$ cat config.mk
export PLATFORM = asap7
export DESIGN_NAME = core_pipeline_ctrl
export DESIGN_NICKNAME = d
export VERILOG_FILES = /design/src/rtl/core_pipeline_ctrl.sv
export SDC_FILE = /design/constraint.sdc
export NUM_CORES = 1
export LEC_CHECK = 0
export ABC_AREA = 1
export BUFFER_PORTS_ARGS = -buffer_cell BUFx3_ASAP7_75t_R
export CAP_MARGIN = 10
export CORE_MARGIN = 3
export CORE_UTILIZATION = 52
export CORNER = TC
export CTS_CLUSTER_DIAMETER = 50
export CTS_CLUSTER_SIZE = 25
export DETAILED_ROUTE_END_ITERATION = 16
export PLACE_DENSITY = 0.88
export SYNTH_ARGS = -nofsm -noshare
export SYNTH_HDL_FRONTEND = slang
export SYNTH_SLANG_ARGS = --single-unit
export TNS_END_PERCENT = 10
$ cat constraint.sdc
# times in ps, capacitances in fF
create_clock -name clk -period 640 [get_ports clk]
set_clock_uncertainty 15 [all_clocks]
set_input_delay 96 -clock clk [delete_from_list [all_inputs] [get_ports clk]]
set_output_delay 96 -clock clk [all_outputs]
set_load 2 [all_outputs]
$ cat src/rtl/core_pipeline_ctrl.sv
// Pipeline hazard and trap controller: arbitrates EX-stage redirects, memory
// stalls, WFI sleep and trap entry, and produces stall/flush/PC-load controls.
module core_pipeline_ctrl #(
    parameter int unsigned PC_LEN = 32
) (
    input  logic              clk,
    input  logic              rst,
    input  logic              ex_valid,
    input  logic [PC_LEN-1:0] ex_pc,
    input  logic [PC_LEN-1:0] ex_next_pc,
    input  logic              jump_en_ex,
    input  logic [PC_LEN-1:0] jump_addr_ex,
    input  logic              wfi,
    input  logic              mem_req,
    input  logic              mem_busy,
    input  logic              exc_req,
    input  logic [3:0]        exc_cause,
    input  logic              irq_pending,
    input  logic              irq_wake,
    input  logic [4:0]        irq_cause,
    input  logic [PC_LEN-1:0] mtvec,
    output logic              pc_load,
    output logic [PC_LEN-1:0] pc_load_addr,
    output logic              stall_if,
    output logic              stall_id_ex,
    output logic              flush_if_id,
    output logic              flush_id_ex,
    output logic              ex_kill,
    output logic              trap_enter,
    output logic [PC_LEN-1:0] trap_mepc,
    output logic [31:0]       trap_mcause,
    output logic              sleeping
);

    typedef enum logic [1:0] {StRun, StMemWait, StSleep, StTrap} state_e;

    state_e            state_q, state_d;
    logic [PC_LEN-1:0] mepc_q, mepc_d;
    logic [31:0]       mcause_q, mcause_d;

    // RUN-state request decode in priority order; a misaligned jump beats an interrupt
    logic jump_misaligned;
    logic run_trap, run_mem, run_jump, run_wfi;
    logic [31:0] irq_mcause;

    assign jump_misaligned = jump_en_ex & jump_addr_ex[1];
    assign run_trap   = ex_valid & (exc_req | jump_misaligned | irq_pending);
    assign run_mem    = ex_valid & ~run_trap & mem_req & mem_busy;
    assign run_jump   = ex_valid & ~run_trap & ~run_mem & jump_en_ex;
    assign run_wfi    = ex_valid & ~run_trap & ~run_mem & ~jump_en_ex & wfi;
    assign irq_mcause = {1'b1, 26'b0, irq_cause};

    // Vector offset is only applied to interrupts in vectored mode
    logic [PC_LEN-1:0] trap_base, trap_off;
    assign trap_base = {mtvec[PC_LEN-1:2], 2'b00};
    assign trap_off  = (mtvec[1:0] == 2'd1 && mcause_q[31]) ?
                       {{(PC_LEN-7){1'b0}}, mcause_q[4:0], 2'b00} : '0;

    // State and captured trap CSR values
    always_ff @(posedge clk) begin
        if (rst) begin
            state_q  <= StRun;
            mepc_q   <= '0;
            mcause_q <= '0;
        end else begin
            state_q  <= state_d;
            mepc_q   <= mepc_d;
            mcause_q <= mcause_d;
        end
    end

    // Next state and trap value capture
    always_comb begin
        state_d  = state_q;
        mepc_d   = mepc_q;
        mcause_d = mcause_q;
        unique case (state_q)
            StRun: begin
                if (run_trap) begin
                    state_d = StTrap;
                    mepc_d  = ex_pc;
                    if (exc_req)              mcause_d = {28'b0, exc_cause};
                    else if (jump_misaligned) mcause_d = 32'd0;
                    else                      mcause_d = irq_mcause;
                end else if (run_mem) begin
                    state_d = StMemWait;
                end else if (run_wfi) begin
                    state_d = StSleep;
                    mepc_d  = ex_next_pc;
                end
            end
            StMemWait: begin
                if (!mem_busy) state_d = StRun;
            end
            StSleep: begin
                if (irq_wake) begin
                    if (irq_pending) begin
                        state_d  = StTrap;
                        mcause_d = irq_mcause;
                    end else begin
                        state_d = StRun;
                    end
                end
            end
            StTrap: begin
                state_d = StRun;
            end
            default: state_d = StRun;
        endcase
    end

    // Pipeline control outputs for the current state
    always_comb begin
        pc_load      = 1'b0;
        pc_load_addr = '0;
        stall_if     = 1'b0;
        stall_id_ex  = 1'b0;
        flush_if_id  = 1'b0;
        flush_id_ex  = 1'b0;
        ex_kill      = 1'b0;
        trap_enter   = 1'b0;
        sleeping     = 1'b0;
        unique case (state_q)
            StRun: begin
                if (run_trap) begin
                    ex_kill     = 1'b1;
                    flush_if_id = 1'b1;
                    flush_id_ex = 1'b1;
                end else if (run_mem) begin
                    stall_if    = 1'b1;
                    stall_id_ex = 1'b1;
                end else if (run_jump) begin
                    pc_load      = 1'b1;
                    pc_load_addr = jump_addr_ex;
                    flush_if_id  = 1'b1;
                    flush_id_ex  = 1'b1;
                end else if (run_wfi) begin
                    flush_id_ex = 1'b1;
                end
            end
            StMemWait: begin
                if (mem_busy) begin
                    stall_if    = 1'b1;
                    stall_id_ex = 1'b1;
                end else if (ex_valid && jump_en_ex && !jump_addr_ex[1]) begin
                    pc_load      = 1'b1;
                    pc_load_addr = jump_addr_ex;
                    flush_if_id  = 1'b1;
                    flush_id_ex  = 1'b1;
                end
            end
            StSleep: begin
                sleeping    = 1'b1;
                stall_if    = 1'b1;
                flush_id_ex = 1'b1;
                if (irq_wake && !irq_pending) begin
                    pc_load      = 1'b1;
                    pc_load_addr = mepc_q;
                end
            end
            StTrap: begin
                trap_enter   = 1'b1;
                pc_load      = 1'b1;
                pc_load_addr = trap_base + trap_off;
                flush_if_id  = 1'b1;
                flush_id_ex  = 1'b1;
            end
            default: ;
        endcase
    end

    assign trap_mepc   = mepc_q;
    assign trap_mcause = mcause_q;

endmodule

# Word level (Yosys, flattened, before mapping)
# Index checks and enable logic that the tools add are counted.
[totals]
register_bits = 66
in_bits = 147
wordCells = 88
[op_classes]
n_bitwise = 14
n_addsub = 1
eq_ne = 10
n_mux = 47
n_reduce_logical = 13
[ops]
columns = ["op", "count"]
rows = [
  ["$mux 32", 14],
  ["$pmux 32 s4", 1],
  ["$pmux 32 s2", 1],
  ["$add 32x7->32", 1],
  ["$mux 1", 18],
  ["$mux 2", 6],
  ["$ne 2x2->1 const B", 5],
  ["$and 1x1->1", 9],
  ["$pmux 1 s3", 3],
  ["$pmux 2 s4", 1],
  ["$mux 7", 1],
  ["$reduce_and 3->1", 2],
  ["$eq 2x1->1 const B", 2],
  ["$eq 2x2->1 const B", 2],
  ["$logic_and 1x1->1", 4],
  ["$ne 4x4->1 const B", 1],
  ["$pmux 1 s4", 1],
  ["$reduce_and 4->1", 1],
  ["$reduce_bool 2->1", 2],
  ["$not 1->1", 3],
  ["$logic_not 1->1", 2],
  ["$logic_not 2->1", 1],
  ["$or 1x1->1", 2],
  ["$pmux 1 s2", 1],
  ["$reduce_or 2->1", 1],
]

# Depth between registers and ports, before layout
# Gate-level depths: netlist of the first run.
[depth]
depth_word = 17
ltp_mapped = 12

# Worst setup path before layout of the first run
# Ideal clock, no wire load.
[synth_path]
kind = "input to output"
from = "in mtvec[0]"
to = "out pc_load_addr[22]"
required_ps = 529.0
path_stages = 12
arrival_ps = 358.6
path_slack_ps = 170.4
cell_sequence = "INVx2 > NOR3x2 > NAND3x1 > INVx1 > FAx1 > INVx1 > NAND3x1 > OAI21x1 > AOI21x1 > NOR2x1 > XOR2x2 > OAI21x1"
[synth_between]
elab_chain_len = 5
[synth_lines]
columns = ["element", "line", "rtl"]
rows = [
  ["start, declared", "21", "input logic [PC_LEN-1:0] mtvec,"],
  ["$eq 2x1->1", "56", "assign trap_off = (mtvec[1:0] == 2'd1 && mcause_q[31]) ?"],
  ["$logic_and 1x1->1", "56", ""],
  ["$mux 7", "56", ""],
  ["$add 32x7->32", "164", "pc_load_addr = trap_base + trap_off;"],
  ["$pmux 32 s4", "123", "unique case (state_q)"],
  ["end, declared", "23", "output logic [PC_LEN-1:0] pc_load_addr,"],
]
# Every way passes these cells.

# Worst setup path in the final report of the first run
[layout_path]
from = "reg mcause_q[31] (netlist: trap_mcause[31])"
to = "out pc_load_addr[22]"
[layout_between]
elab_chain_len = 4
[layout_lines]
columns = ["element", "line", "rtl"]
rows = [
  ["start, declared", "39", "logic [31:0] mcause_q, mcause_d;"],
  ["start signal, assigned", "68", "mcause_q <= mcause_d;"],
  ["$logic_and 1x1->1", "56", ""],
  ["$mux 7", "56", ""],
  ["$add 32x7->32", "164", ""],
  ["$pmux 32 s4", "123", ""],
]
# Every way passes these cells.

==> out/summary.txt, run 1 <==
========================================================================
Deepest level of the CTS H-tree ...........................            2
Crit path setup slack, layout .............................      78.2 ps
Number of unique standard cell types used by synthesis ....           35
Cell-internal power .......................................       214 uW
Post-detailed-route wirelength per cell ...................      2.74 um
Worst reg2reg setup slack .................................       277 ps
Number of buffers inserted by port buffering ..............          224
Largest net degree at the start of global routing .........           65
Seq/Total Area, Yosys .....................................        18.5%
Final Hold Vio Count ......................................            0
Number of buffers on the longest clock path ...............            2
Routability-driven placement congestion ratio .............        0.603
Clk slew on worst S/H paths ...............................        25 ps
Number of rows created at floorplan .......................           39
Data arrival time at the worst-slack endpoint .............       451 ps
Synth Instances ...........................................          567
Post-CTS Repair Setup Buffers .............................            0
Yosys top cell area share .................................        18.5%
Area of the mapped netlist ................................     63.2 um2
Synth async-reset ratio ...................................           0%
Remaining routing DRC violations ..........................            0
Synth warn ................................................            1
R2r endpoint .............................................. trap_mepc[31]$_SDFFE_PP0P_
Classification of the worst-slack hold path ............... flop to flop
Clock tree from TritonCTS .................................        built
I/O pin cnt ...............................................          251
DR pass1 iterations .......................................            4
Synth top cells by count .................................. 81 x INVx1_ASAP7_75t_R, 76 x AOI21x1_ASAP7_75t_R, 58 x AND2x2_ASAP7_75t_R
Placeable core region .....................................      115 um2
Max-slew violation count ..................................            0
Net switching power .......................................       141 uW
Ratio of routed vias to standard cells ....................         6.89
Largest cells by area after synthesis ..................... DFFHQNx1_ASAP7_75t_R 18%, AOI21x1_ASAP7_75t_R 14%, AND2x2_ASAP7_75t_R 8.0%
Cts bufs inserted .........................................            5
Worst R2R Start ........................................... state_q[1]$_SDFFE_PP0P_
Starting DRT DRC Count ....................................          124
Worst slew pin tran .......................................       301 ps
Portion of total power attributed to combinational logic ..        56.5%
Max Clock Freq ............................................     1.78 GHz
Static leakage ............................................      79.5 nW
Top-count cell post-synth ................................. INVx1_ASAP7_75t_R
First element of the critical path ........................ trap_mcause[31]$_SDFFE_PP0P_
Total overflow reported by the global router ..............            0
Overall global routing resource usage .....................        9.28%
Remaining antenna violation count after routing ...........            0
Mean cell area of the mapped netlist ......................    0.111 um2
Part of the total power dissipated in sequential elements .        30.1%
Worst Path Max Fanout .....................................            8
Via count of the first global-routing pass ................         5733
RSZ-0062 raised after global routing ......................           no
Termination of the worst setup path ....................... pc_load_addr[22]
Register bit total from synthesis .........................           40
Number of antenna diodes ..................................            0
DRT Wirelength ............................................      2340 um
Minimum period implied by the final worst setup slack .....       562 ps
Top flip-flop cell by instance count after synthesis ...... DFFHQNx1_ASAP7_75t_R
Clock tree root buffer cell ............................... BUFx4_ASAP7_75t_R
Worst R2R Path Depth ......................................            4
Required time of the critical path ........................       529 ps
Setup TNS .................................................         0 ps
Headroom to the max-slew limit ............................        5.84%
Synth area leader ......................................... DFFHQNx1_ASAP7_75t_R
# clock sinks .............................................           40
Fraction of power spent switching nets ....................        39.7%
Critical path class ....................................... flop to output port
Final Cycle Share .........................................        87.8%
Count of hold-fix buffers inserted at cts .................            0
Dpl hpwl ..................................................      2090 um
Worst voltage drop across the vdd grid ....................      2.27 mV
Final layout net count ....................................          924
Synthesis-to-layout area growth ...........................        32.5%
Die outline area ..........................................      290 um2
Result of the run .........................................    completed
Count of cells resized by post-cts repair .................            0
Endpoint kind of the worst setup timing path ..............  output port
Routed vias ...............................................         5890
Wire length of the first global-routing pass ..............      3310 um
Number of max-cap violations ..............................            0
Power density normalized to cell area .....................  4250 mW/mm2
Die Height ................................................      17.0 um
Share of post-route cells with drive strength above 1 .....        46.8%
Clock latency at the later pin of the worst-skew pair .....        57 ps
Width of the die ..........................................      17.0 um
Post-placement worst setup slack ..........................       102 ps
Initial core utilization ..................................        54.8%
Clock network power share .................................        13.4%
Setup-violating endpoint count in the final report ........            0
Critical path startpoint category .........................         flop
========================================================================
## through the flow
step / util (%) / instances / hold slack, ps / area (um2) / power (mW)
5_1_grt: 72.6 / 855 / 55.6 / 83.7 / 0.369
4_1_cts: 72.6 / 855 / 55.6 / 83.7 / 0.356
2_1_floorplan: - / 592 / 60.7 / 64.3 / 0.239
3_3_place_gp: 71.8 / 847 / 55.0 / 82.9 / 0.309
6_report: 72.6 / 855 / 55.2 / 83.7 / 0.356
3_5_place_dp: 71.8 / 847 / 55.3 / 82.9 / 0.311
## area by class of cell
class	instances	area [um2]
multi-input combinational	392	44.0
tie	26	1.14
clock buffer	7	0.787
timing repair buffer	228	20.1
fill	627	31.7
clock inverter	1	0.0729
sequential	40	11.7
inverter	83	3.70
tap	78	2.27
## how the worst min path moves through the flow
stage | depth (start not counted) | start | end
after CTS | 2 | trap_mepc[0]$_SDFFE_PP0P_ | trap_mepc[0]$_SDFFE_PP0P_
final | 2 | trap_mepc[0]$_SDFFE_PP0P_ | trap_mepc[0]$_SDFFE_PP0P_
after global routing | 4 | ex_next_pc[29] | trap_mepc[29]$_SDFFE_PP0P_
after floorplan | 2 | trap_mepc[3]$_SDFFE_PP0P_ | trap_mepc[3]$_SDFFE_PP0P_
after global placement | 2 | trap_mepc[0]$_SDFFE_PP0P_ | trap_mepc[0]$_SDFFE_PP0P_
after detailed placement | 2 | trap_mepc[1]$_SDFFE_PP0P_ | trap_mepc[1]$_SDFFE_PP0P_
## state kept, by name (all words and copies together) (netlist names)
name         flops
trap_mepc       32
trap_mcause      6
state_q          2
## power by group through the flow
stage / combinational (mW) / sequential [mW] / clock, mW
after floorplan: 0.129 / 0.110 / 0
after global placement: 0.199 / 0.110 / 0
after detailed placement: 0.201 / 0.110 / 0
after CTS: 0.202 / 0.107 / 0.0478
after global routing: 0.211 / 0.108 / 0.0501
final: 0.201 / 0.107 / 0.0476
## routing by layer
layer  global-route usage, %  wire [um]  vias up
M7                         0          0        -
M6                         0          0        0
M5                      4.72        227        0
M4                      9.38        534      128
M3                      16.1        917      520
M2                      16.2        660     2967
M1                         -          -     2275
## cell families after synthesis
kind of cell | count (synthesis) | synth area share, %
buf+inv | 134 | 11.8
compound gates | 205 | 37.7
flops | 40 | 18.5
simple gates | 169 | 27.3
fa+ha+maj | 1 | 0.323
other cells | 1 | 0.0692
xor+xnor | 17 | 4.34
## cells in the final DEF, fill, tap and decap left out, types with 2 or more instances in the layout
master,synthesis,layout
DFFHQNx1_ASAP7_75t_R,40,40
NAND3x1_ASAP7_75t_R,15,15
AO221x1_ASAP7_75t_R,3,3
OA21x2_ASAP7_75t_R,43,43
AOI21x1_ASAP7_75t_R,76,76
INVx1_ASAP7_75t_R,81,81
BUFx6f_ASAP7_75t_R,0,2
XOR2x2_ASAP7_75t_R,14,14
AO21x1_ASAP7_75t_R,11,10
AND2x2_ASAP7_75t_R,58,58
NOR2x1_ASAP7_75t_R,16,16
AOI22x1_ASAP7_75t_R,26,26
OAI21x1_ASAP7_75t_R,40,40
AND5x1_ASAP7_75t_R,3,3
BUFx3_ASAP7_75t_R,4,226
NAND2x1_ASAP7_75t_R,26,26
BUFx4_ASAP7_75t_R,0,5
TIELOx1_ASAP7_75t_R,1,26
NOR3x1_ASAP7_75t_R,7,7
AO32x1_ASAP7_75t_R,5,5
XNOR2x2_ASAP7_75t_R,2,2
AND4x1_ASAP7_75t_R,4,4
OR3x1_ASAP7_75t_R,12,12
NOR2x2_ASAP7_75t_R,3,3
OR4x1_ASAP7_75t_R,2,2
AND3x1_ASAP7_75t_R,18,18
## worst max-delay path, stage by stage, from the launching register on
cell and delay [ps]:
DFFHQNx1_ASAP7_75t_R 78, NOR3x2_ASAP7_75t_R 43, NAND3x1_ASAP7_75t_R 32, INVx1_ASAP7_75t_R 17, FAx1_ASAP7_75t_R 31, INVx1_ASAP7_75t_R 25, NAND3x1_ASAP7_75t_R 24, OAI21x1_ASAP7_75t_R 20
AOI21x1_ASAP7_75t_R 29, NOR2x1_ASAP7_75t_R 18, XOR2x2_ASAP7_75t_R 36, OAI21x1_ASAP7_75t_R 9, BUFx3_ASAP7_75t_R 28
Power figures use the tool's default switching activity.
==> inputs of run 2 (changes only) <==
CORE_UTILIZATION = 40   (was 52)
PLACE_DENSITY = 0.74   (was 0.88)
clock period = 495 ps   (was 640 ps; I/O delays follow)
==> run 2 against run 1 <==
Register-to-register slack got worse by 98 ps. Count of clock-buffer cells in the layout unchanged. First-iteration DRC count down 44%. Final cell count grew 4.0%. Total power up 31%. Utilization fell by 16 points. Flip-flop and latch count did not move. Non-clock buffer count is 22 higher. Die area grew 19%. Design area grew 3.5%. Via count increased by 1.8%. Highest routed layer unchanged.
==> out/summary.txt, run 2 (synthesis results as in run 1) <==
==========================================================================
Result of the run ...........................................    completed   unchanged
Cts bufs inserted ...........................................            5   unchanged
Required time of the critical path ..........................       406 ps   was 529 ps
Routed length on M4 .........................................       469 um   was 534 um
Worst voltage drop across the vdd grid ......................      1.77 mV   was 2.27 mV
Number of max-cap violations ................................            0   unchanged
First element of the critical path .......................... trap_mcause[31]$_SDFFE_PP0P_   unchanged
Placeable core region .......................................      152 um2   was 115 um2
Minimum period implied by the final worst setup slack .......       491 ps
Count of fill cells added during filler insertion ...........          851   was 627
Multi-input logic area ......................................     44.4 um2   was 44.0 um2
Total overflow reported by the global router ................            0   unchanged
Endpoint kind of the worst setup timing path ................  output port   unchanged
DR pass1 iterations .........................................            4   unchanged
Routed vias .................................................         5996   was 5890
Headroom to the max-slew limit ..............................        54.7%   was 5.84%
Count of hold-fix buffers inserted at cts ...................            0   unchanged
Die outline area ............................................      345 um2   was 290 um2
Via count of the first global-routing pass ..................         5686   was 5733
Data arrival time at the worst-slack endpoint ...............       402 ps   was 451 ps
Classification of the worst-slack hold path ................. input pin to flop   was flop to flop
Register Area ...............................................     11.7 um2   about the same
Clock tree root buffer cell ................................. BUFx4_ASAP7_75t_R   unchanged
Number of rows created at floorplan .........................           45   was 39
Static leakage ..............................................      84.4 nW   was 79.5 nW
# clock sinks ...............................................           40   unchanged
Highest metal layer with signal wires .......................           M5   unchanged
Largest net degree at the start of global routing ...........           35   was 65
Routability-driven placement congestion ratio ...............        0.610   was 0.603
Critical path class ......................................... flop to output port   unchanged
Critical path's most frequent cell .......................... OAI21x1_ASAP7_75t_R
Remaining antenna violation count after routing .............            0   unchanged
Share of post-route cells with drive strength above 1 .......        48.9%   was 46.8%
PnR Total Power .............................................       466 uW   was 356 uW
Critical path startpoint category ...........................         flop   unchanged
Number of buffers on the longest clock path .................            2   unchanged
Clock latency at the later pin of the worst-skew pair .......        57 ps   about the same
I/O pin cnt .................................................          251   unchanged
Critical path's largest stage delay .........................        74 ps   was 78 ps
Final core utilization ......................................        56.9%   was 72.6%
M2 routed wirelength after detailed routing .................       755 um   was 660 um
Post-detailed-route wirelength per cell .....................      2.73 um   was 2.74 um
Largest register FFs ........................................           32   unchanged
Worst slew pin tran .........................................       145 ps   was 301 ps
Number of antenna diodes ....................................            0   unchanged
Final Hold Vio Count ........................................            0   unchanged
Termination of the worst setup path ......................... pc_load_addr[22]   unchanged
Commonest non-fill, non-tap cells in the layout ............. 245 x BUFx3_ASAP7_75t_R, 80 x INVx1_ASAP7_75t_R, 76 x AOI21x1_ASAP7_75t_R   was 226 x BUFx3_ASAP7_75t_R, 81 x INVx1_ASAP7_75t_R, 76 x AOI21x1_ASAP7_75t_R
Max Clock Freq ..............................................     2.03 GHz
Commonest non-fill, non-tap cell in the layout .............. BUFx3_ASAP7_75t_R   unchanged
Starting DRT DRC Count ......................................           70   was 124
Post-placement worst setup slack ............................      25.1 ps   was 102 ps
Max-slew violation count ....................................            0   unchanged
Power density normalized to cell area .......................  5380 mW/mm2   was 4250 mW/mm2
M3 layer wire length in the routed design ...................       956 um   was 917 um
Width of the die ............................................      18.6 um   was 17.0 um
Remaining routing DRC violations ............................            0   unchanged
Worst reg2reg setup slack ...................................       179 ps   was 277 ps
Deepest level of the CTS H-tree .............................            2   unchanged
Overall global routing resource usage .......................        8.10%   was 9.28%
Die Height ..................................................      18.6 um   was 17.0 um
Final layout net count ......................................          946   was 924
R2r endpoint ................................................ trap_mepc[18]$_SDFFE_PP0P_   was trap_mepc[31]$_SDFFE_PP0P_
Wire length of the first global-routing pass ................      3410 um   was 3310 um
Crit path setup slack, layout ...............................      3.56 ps   was 78.2 ps
Ratio of routed vias to standard cells ......................         6.74   was 6.89
Final Cycle Share ...........................................        99.3%
Clock tree from TritonCTS ...................................        built   unchanged
Synthesis-to-layout area growth .............................        37.1%   was 32.5%
Worst R2R Start ............................................. state_q[1]$_SDFFE_PP0P_   unchanged
Clk slew on worst S/H paths .................................        25 ps   about the same
DRT Wirelength ..............................................      2430 um   was 2340 um
Cell with the biggest individual delay on the critical path . DFFHQNx2_ASAP7_75t_R   was DFFHQNx1_ASAP7_75t_R
Initial core utilization ....................................        41.5%   was 54.8%
Worst R2R Path Depth ........................................            6   was 4
Cell count of the worst hold path ...........................            4   was 2
CP Cell Sequence ............................................ INVx5 > NAND3x2 > NOR2x2 > FAx1 > INVx1 > NAND3x1 > OAI21x1 > AOI21x1 > NOR2x1 > XOR2x2 > OAI21x1 > BUFx3   was NOR3x2 > NAND3x1 > INVx1 > FAx1 > INVx1 > NAND3x1 > OAI21x1 > AOI21x1 > NOR2x1 > XOR2x2 > OAI21x1 > BUFx3
Number of buffers inserted by port buffering ................          224   unchanged
RSZ-0062 raised after global routing ........................          yes   was no
Worst Path Max Fanout .......................................            4   was 8
Dpl hpwl ....................................................      2140 um   was 2090 um
Setup-violating endpoint count in the final report ..........            0   unchanged
==========================================================================
[run 2: cell types whose count changed in the layout (fill, tap and decap cells not counted), sizes merged]
cell | before | now
BUF | 235 | 257
[run 2: metal layers]
metal,global-route usage [%],vias to the layer above
M1,-,2318
M3,13.6,473
M4,7.23,137
M5,4.75,0
M7,0,-
M6,0,0
M2,14.9,3068
[run 2: timing repair]
| action | CTS | global route |
|---|---|---|
| pin swaps | 4 | 17 |
| endpoints found under the hold margin | 0 | 0 |
| setup buffers | 3 | 12 |
| resized for setup | 1 | 5 |
| setup endpoints to repair | 16 | 22 |
[run 2: how the worst min path moves through the flow]
stage                                   start                    endpoint
floorplan           trap_mepc[3]$_SDFFE_PP0P_   trap_mepc[3]$_SDFFE_PP0P_
global placement    trap_mepc[0]$_SDFFE_PP0P_   trap_mepc[0]$_SDFFE_PP0P_
detailed placement  trap_mepc[0]$_SDFFE_PP0P_   trap_mepc[0]$_SDFFE_PP0P_
CTS                            ex_next_pc[12]  trap_mepc[12]$_SDFFE_PP0P_
global route                    ex_next_pc[1]   trap_mepc[1]$_SDFFE_PP0P_
finish                         ex_next_pc[12]  trap_mepc[12]$_SDFFE_PP0P_
[run 2: area by class of cell]
type	instances	share of cell area, %
timing repair buffer	250	25.6
tap	90	3.03
multi-input combinational	392	51.3
inverter	83	4.29
clock buffer	7	0.909
sequential	40	13.5
tie	26	1.31
clock inverter	1	0.0841
[run 2: where the power goes]
part           switching, mW  leakage [nW]  internal (mW)
clock network         0.0332          1.05         0.0295
registers            0.00951          9.08          0.129
logic                  0.143          74.2          0.122
total                  0.185          84.4          0.280
[run 2: worst max-delay path: cells and delay by family (launching register included)]
family	cells	cell delay, ps
compound gates	3	56
xor+xnor	1	36
fa+ha+maj	1	32
buf+inv	3	56
flops	1	74
simple gates	4	86
[run 2: metrics by stage]
stage | hold WS, ps | instances | TNS [ps] | instance area (um2)
after floorplan | 60.7 | 592 | 0 | 64.3
after global placement | 55.1 | 866 | 0 | 84.0
after detailed placement | 55.6 | 866 | 0 | 84.0
after CTS | 33.9 | 877 | -14.8 | 85.1
after global routing | 32.5 | 889 | -60.5 | 86.6
final | 35.0 | 889 | 0 | 86.6
==> inputs of run 3 (changes only) <==
RECOVER_POWER = 50   (was default)
==> run 3 against run 2 <==
Flip-flop and latch count stayed put. Non-clock buffer count stayed put. Global-route usage stayed put. Final cell count stayed put. Sequential power hardly changed. Design area is 0.62% lower. Die area stayed put. Maximum frequency hardly changed. Total power is 1.5% lower. Largest cell class unchanged.
==> out/summary.txt, run 3 (synthesis results as in run 1) <==
================================================================================
Width of the die ..................................................      18.6 um   unchanged
Post-placement worst setup slack ..................................      25.1 ps   unchanged
Largest net degree at the start of global routing .................           35   unchanged
Endpoint kind of the worst setup timing path ......................  output port   unchanged
Routed length on M4 ...............................................       465 um   was 469 um
Number of rows created at floorplan ...............................           45   unchanged
Cts bufs inserted .................................................            5   unchanged
Minimum period implied by the final worst setup slack .............       492 ps   was 491 ps
CP bufs+invs ......................................................            3   unchanged
CP Cell Sequence .................................................. INVx5 > NAND3x2 > NOR2x2 > FAx1 > INVx1 > NAND3x1 > OAI21x1 > AOI21x1 > NOR2x1 > XOR2x2 > OAI21x1 > BUFx3   unchanged
Crit path setup slack, layout .....................................      3.48 ps   was 3.56 ps
Kind of cell with the highest combined delay on the critical path . simple AND/OR/NAND/NOR gates   unchanged
Worst slew pin tran ...............................................       145 ps   about the same
I/O pin cnt .......................................................          251   unchanged
Worst voltage drop across the vdd grid ............................      1.75 mV   was 1.77 mV
Final std cell area, no fill ......................................     86.1 um2   was 86.6 um2
Commonest non-fill, non-tap cell in the layout .................... BUFx3_ASAP7_75t_R   unchanged
Remaining routing DRC violations ..................................            0   unchanged
Headroom to the max-slew limit ....................................        54.5%   was 54.7%
# clock sinks .....................................................           40   unchanged
DRT Wirelength ....................................................      2430 um   about the same
Remaining antenna violation count after routing ...................            0   unchanged
Largest register FFs ..............................................           32   unchanged
Part of the total power dissipated in sequential elements .........        30.1%   was 29.7%
Count of fill cells added during filler insertion .................          864   was 851
Setup-violating endpoint count in the final report ................            0   unchanged
DR pass1 iterations ...............................................            4   unchanged
Final layout net count ............................................          946   unchanged
Register Area .....................................................     11.7 um2   unchanged
Routability-driven placement congestion ratio .....................        0.610   unchanged
Power density normalized to cell area .............................  5330 mW/mm2   was 5380 mW/mm2
Wire length of the first global-routing pass ......................      3410 um   unchanged
Number of buffers inserted by port buffering ......................          224   unchanged
Final Cycle Share .................................................        99.3%   about the same
Critical path startpoint category .................................         flop   unchanged
Net switching power ...............................................       185 uW   about the same
Commonest non-fill, non-tap cells in the layout ................... 208 x BUFx3_ASAP7_75t_R, 80 x INVx1_ASAP7_75t_R, 76 x AOI21x1_ASAP7_75t_R   was 245 x BUFx3_ASAP7_75t_R, 80 x INVx1_ASAP7_75t_R, 76 x AOI21x1_ASAP7_75t_R
Count of hold-fix buffers inserted at cts .........................            0   unchanged
Cell-internal power ...............................................       274 uW   was 280 uW
Static leakage ....................................................      82.6 nW   was 84.4 nW
Via count of the first global-routing pass ........................         5686   unchanged
Data arrival time at the worst-slack endpoint .....................       402 ps   about the same
Die outline area ..................................................      345 um2   unchanged
Initial core utilization ..........................................        41.5%   unchanged
Number of max-cap violations ......................................            0   unchanged
Portion of total power attributed to combinational logic ..........        56.2%   was 56.8%
Final Hold Vio Count ..............................................            0   unchanged
Result of the run .................................................    completed   unchanged
Overall global routing resource usage .............................        8.10%   unchanged
Critical path's largest stage delay ...............................        74 ps   about the same
Clock latency at the later pin of the worst-skew pair .............        57 ps   about the same
Classification of the worst-slack hold path ....................... input pin to flop   unchanged
Critical path's most frequent cell ................................ OAI21x1_ASAP7_75t_R   unchanged
Ratio of routed vias to standard cells ............................         6.75   was 6.74
Max-slew violation count ..........................................            0   unchanged
M2 routed wirelength after detailed routing .......................       758 um   was 755 um
Multi-input logic area ............................................     44.4 um2   unchanged
Placement Cell Area ...............................................     84.0 um2   unchanged
Clock network power share .........................................        13.7%   was 13.5%
Clock tree root buffer cell ....................................... BUFx4_ASAP7_75t_R   unchanged
Deepest level of the CTS H-tree ...................................            2   unchanged
Clk slew on worst S/H paths .......................................        25 ps   about the same
Die Height ........................................................      18.6 um   unchanged
Dpl hpwl ..........................................................      2140 um   unchanged
M3 layer wire length in the routed design .........................       959 um   was 956 um
Fraction of power spent switching nets ............................        40.3%   was 39.8%
RSZ-0062 raised after global routing ..............................          yes   unchanged
Placeable core region .............................................      152 um2   unchanged
Post-detailed-route wirelength per cell ...........................      2.73 um   about the same
Routed vias .......................................................         6000   was 5996
Total overflow reported by the global router ......................            0   unchanged
Max Clock Freq ....................................................     2.03 GHz   about the same
Clock tree from TritonCTS .........................................        built   unchanged
Cell with the biggest individual delay on the critical path ....... DFFHQNx2_ASAP7_75t_R   unchanged
Number of antenna diodes ..........................................            0   unchanged
Synthesis-to-layout area growth ...................................        36.2%   was 37.1%
Critical path class ............................................... flop to output port   unchanged
Required time of the critical path ................................       406 ps   about the same
Share of post-route cells with drive strength above 1 .............        48.9%   unchanged
Worst Path Max Fanout .............................................            4   unchanged
Number of buffers on the longest clock path .......................            2   unchanged
Starting DRT DRC Count ............................................           84   was 70
================================================================================
## run 3: changes by cell type in the layout (fill, tap and decap cells not counted)
cell / before / now
BUFx3_ASAP7_75t_R: 245 / 208
BUFx2_ASAP7_75t_R: 1 / 38
## run 3: final cells by class
cell class	instances	share of cell area, %
clock buffer	7	0.914
tie	26	1.32
tap	90	3.05
clock inverter	1	0.0847
sequential	40	13.6
timing repair buffer	250	25.1
multi-input combinational	392	51.6
inverter	83	4.32
## run 3: power by group through the flow
stage	logic (mW)	clock network [mW]	registers, mW
floorplan	0.167	0	0.142
global placement	0.261	0	0.143
detailed placement	0.263	0	0.143
CTS	0.264	0.0633	0.138
global route	0.271	0.0666	0.139
finish	0.258	0.0628	0.138
## run 3: metrics by stage
| step | hold slack (ps) | instances | util, % | setup TNS (ps) | power [mW] |
|---|---|---|---|---|---|
| global placement | 55.1 | 866 | 55.2 | 0 | 0.404 |
| finish | 35.1 | 889 | 56.6 | 0 | 0.459 |
| global route | 32.5 | 889 | 56.6 | -60.2 | 0.477 |
| floorplan | 60.7 | 592 | - | 0 | 0.309 |
| CTS | 33.9 | 877 | 55.9 | -14.8 | 0.465 |
| detailed placement | 55.6 | 866 | 55.2 | 0 | 0.405 |
## run 3: tightest hold or removal path: cells and delay by family
kind	cells	cell delay, ps
buffers and inverters	1	14
AOI/OAI and AO/OA	3	36
## run 3: timing repair
action                     4_1_cts  5_1_grt
gates resized for setup          1        5
pin swaps                        4       17
setup endpoints to repair       16       22
setup buffers                    3       12
## run 3: worst paths after layout
| kind | slack, ps | end | from | cells past startpoint |
|---|---|---|---|---|
| setup reg to reg | 180 | trap_mepc[18]$_SDFFE_PP0P_ | state_q[1]$_SDFFE_PP0P_ | 6 |
| hold reg to reg | 55 | trap_mepc[0]$_SDFFE_PP0P_ | trap_mepc[0]$_SDFFE_PP0P_ | 2 |
| setup / recovery | 3 | pc_load_addr[22] | trap_mcause[31]$_SDFFE_PP0P_ | 12 |
| hold / removal | 35 | trap_mepc[12]$_SDFFE_PP0P_ | ex_next_pc[12] | 4 |
## run 3: metal layers
layer | vias to the layer above | part of all wire [%] | global-route usage, %
M5 | 0 | 10 | 4.75
M1 | 2318 | - | -
M3 | 474 | 39 | 13.6
M4 | 134 | 19 | 7.23
M6 | 0 | 0 | 0
M7 | - | 0 | 0
M2 | 3074 | 31 | 14.9
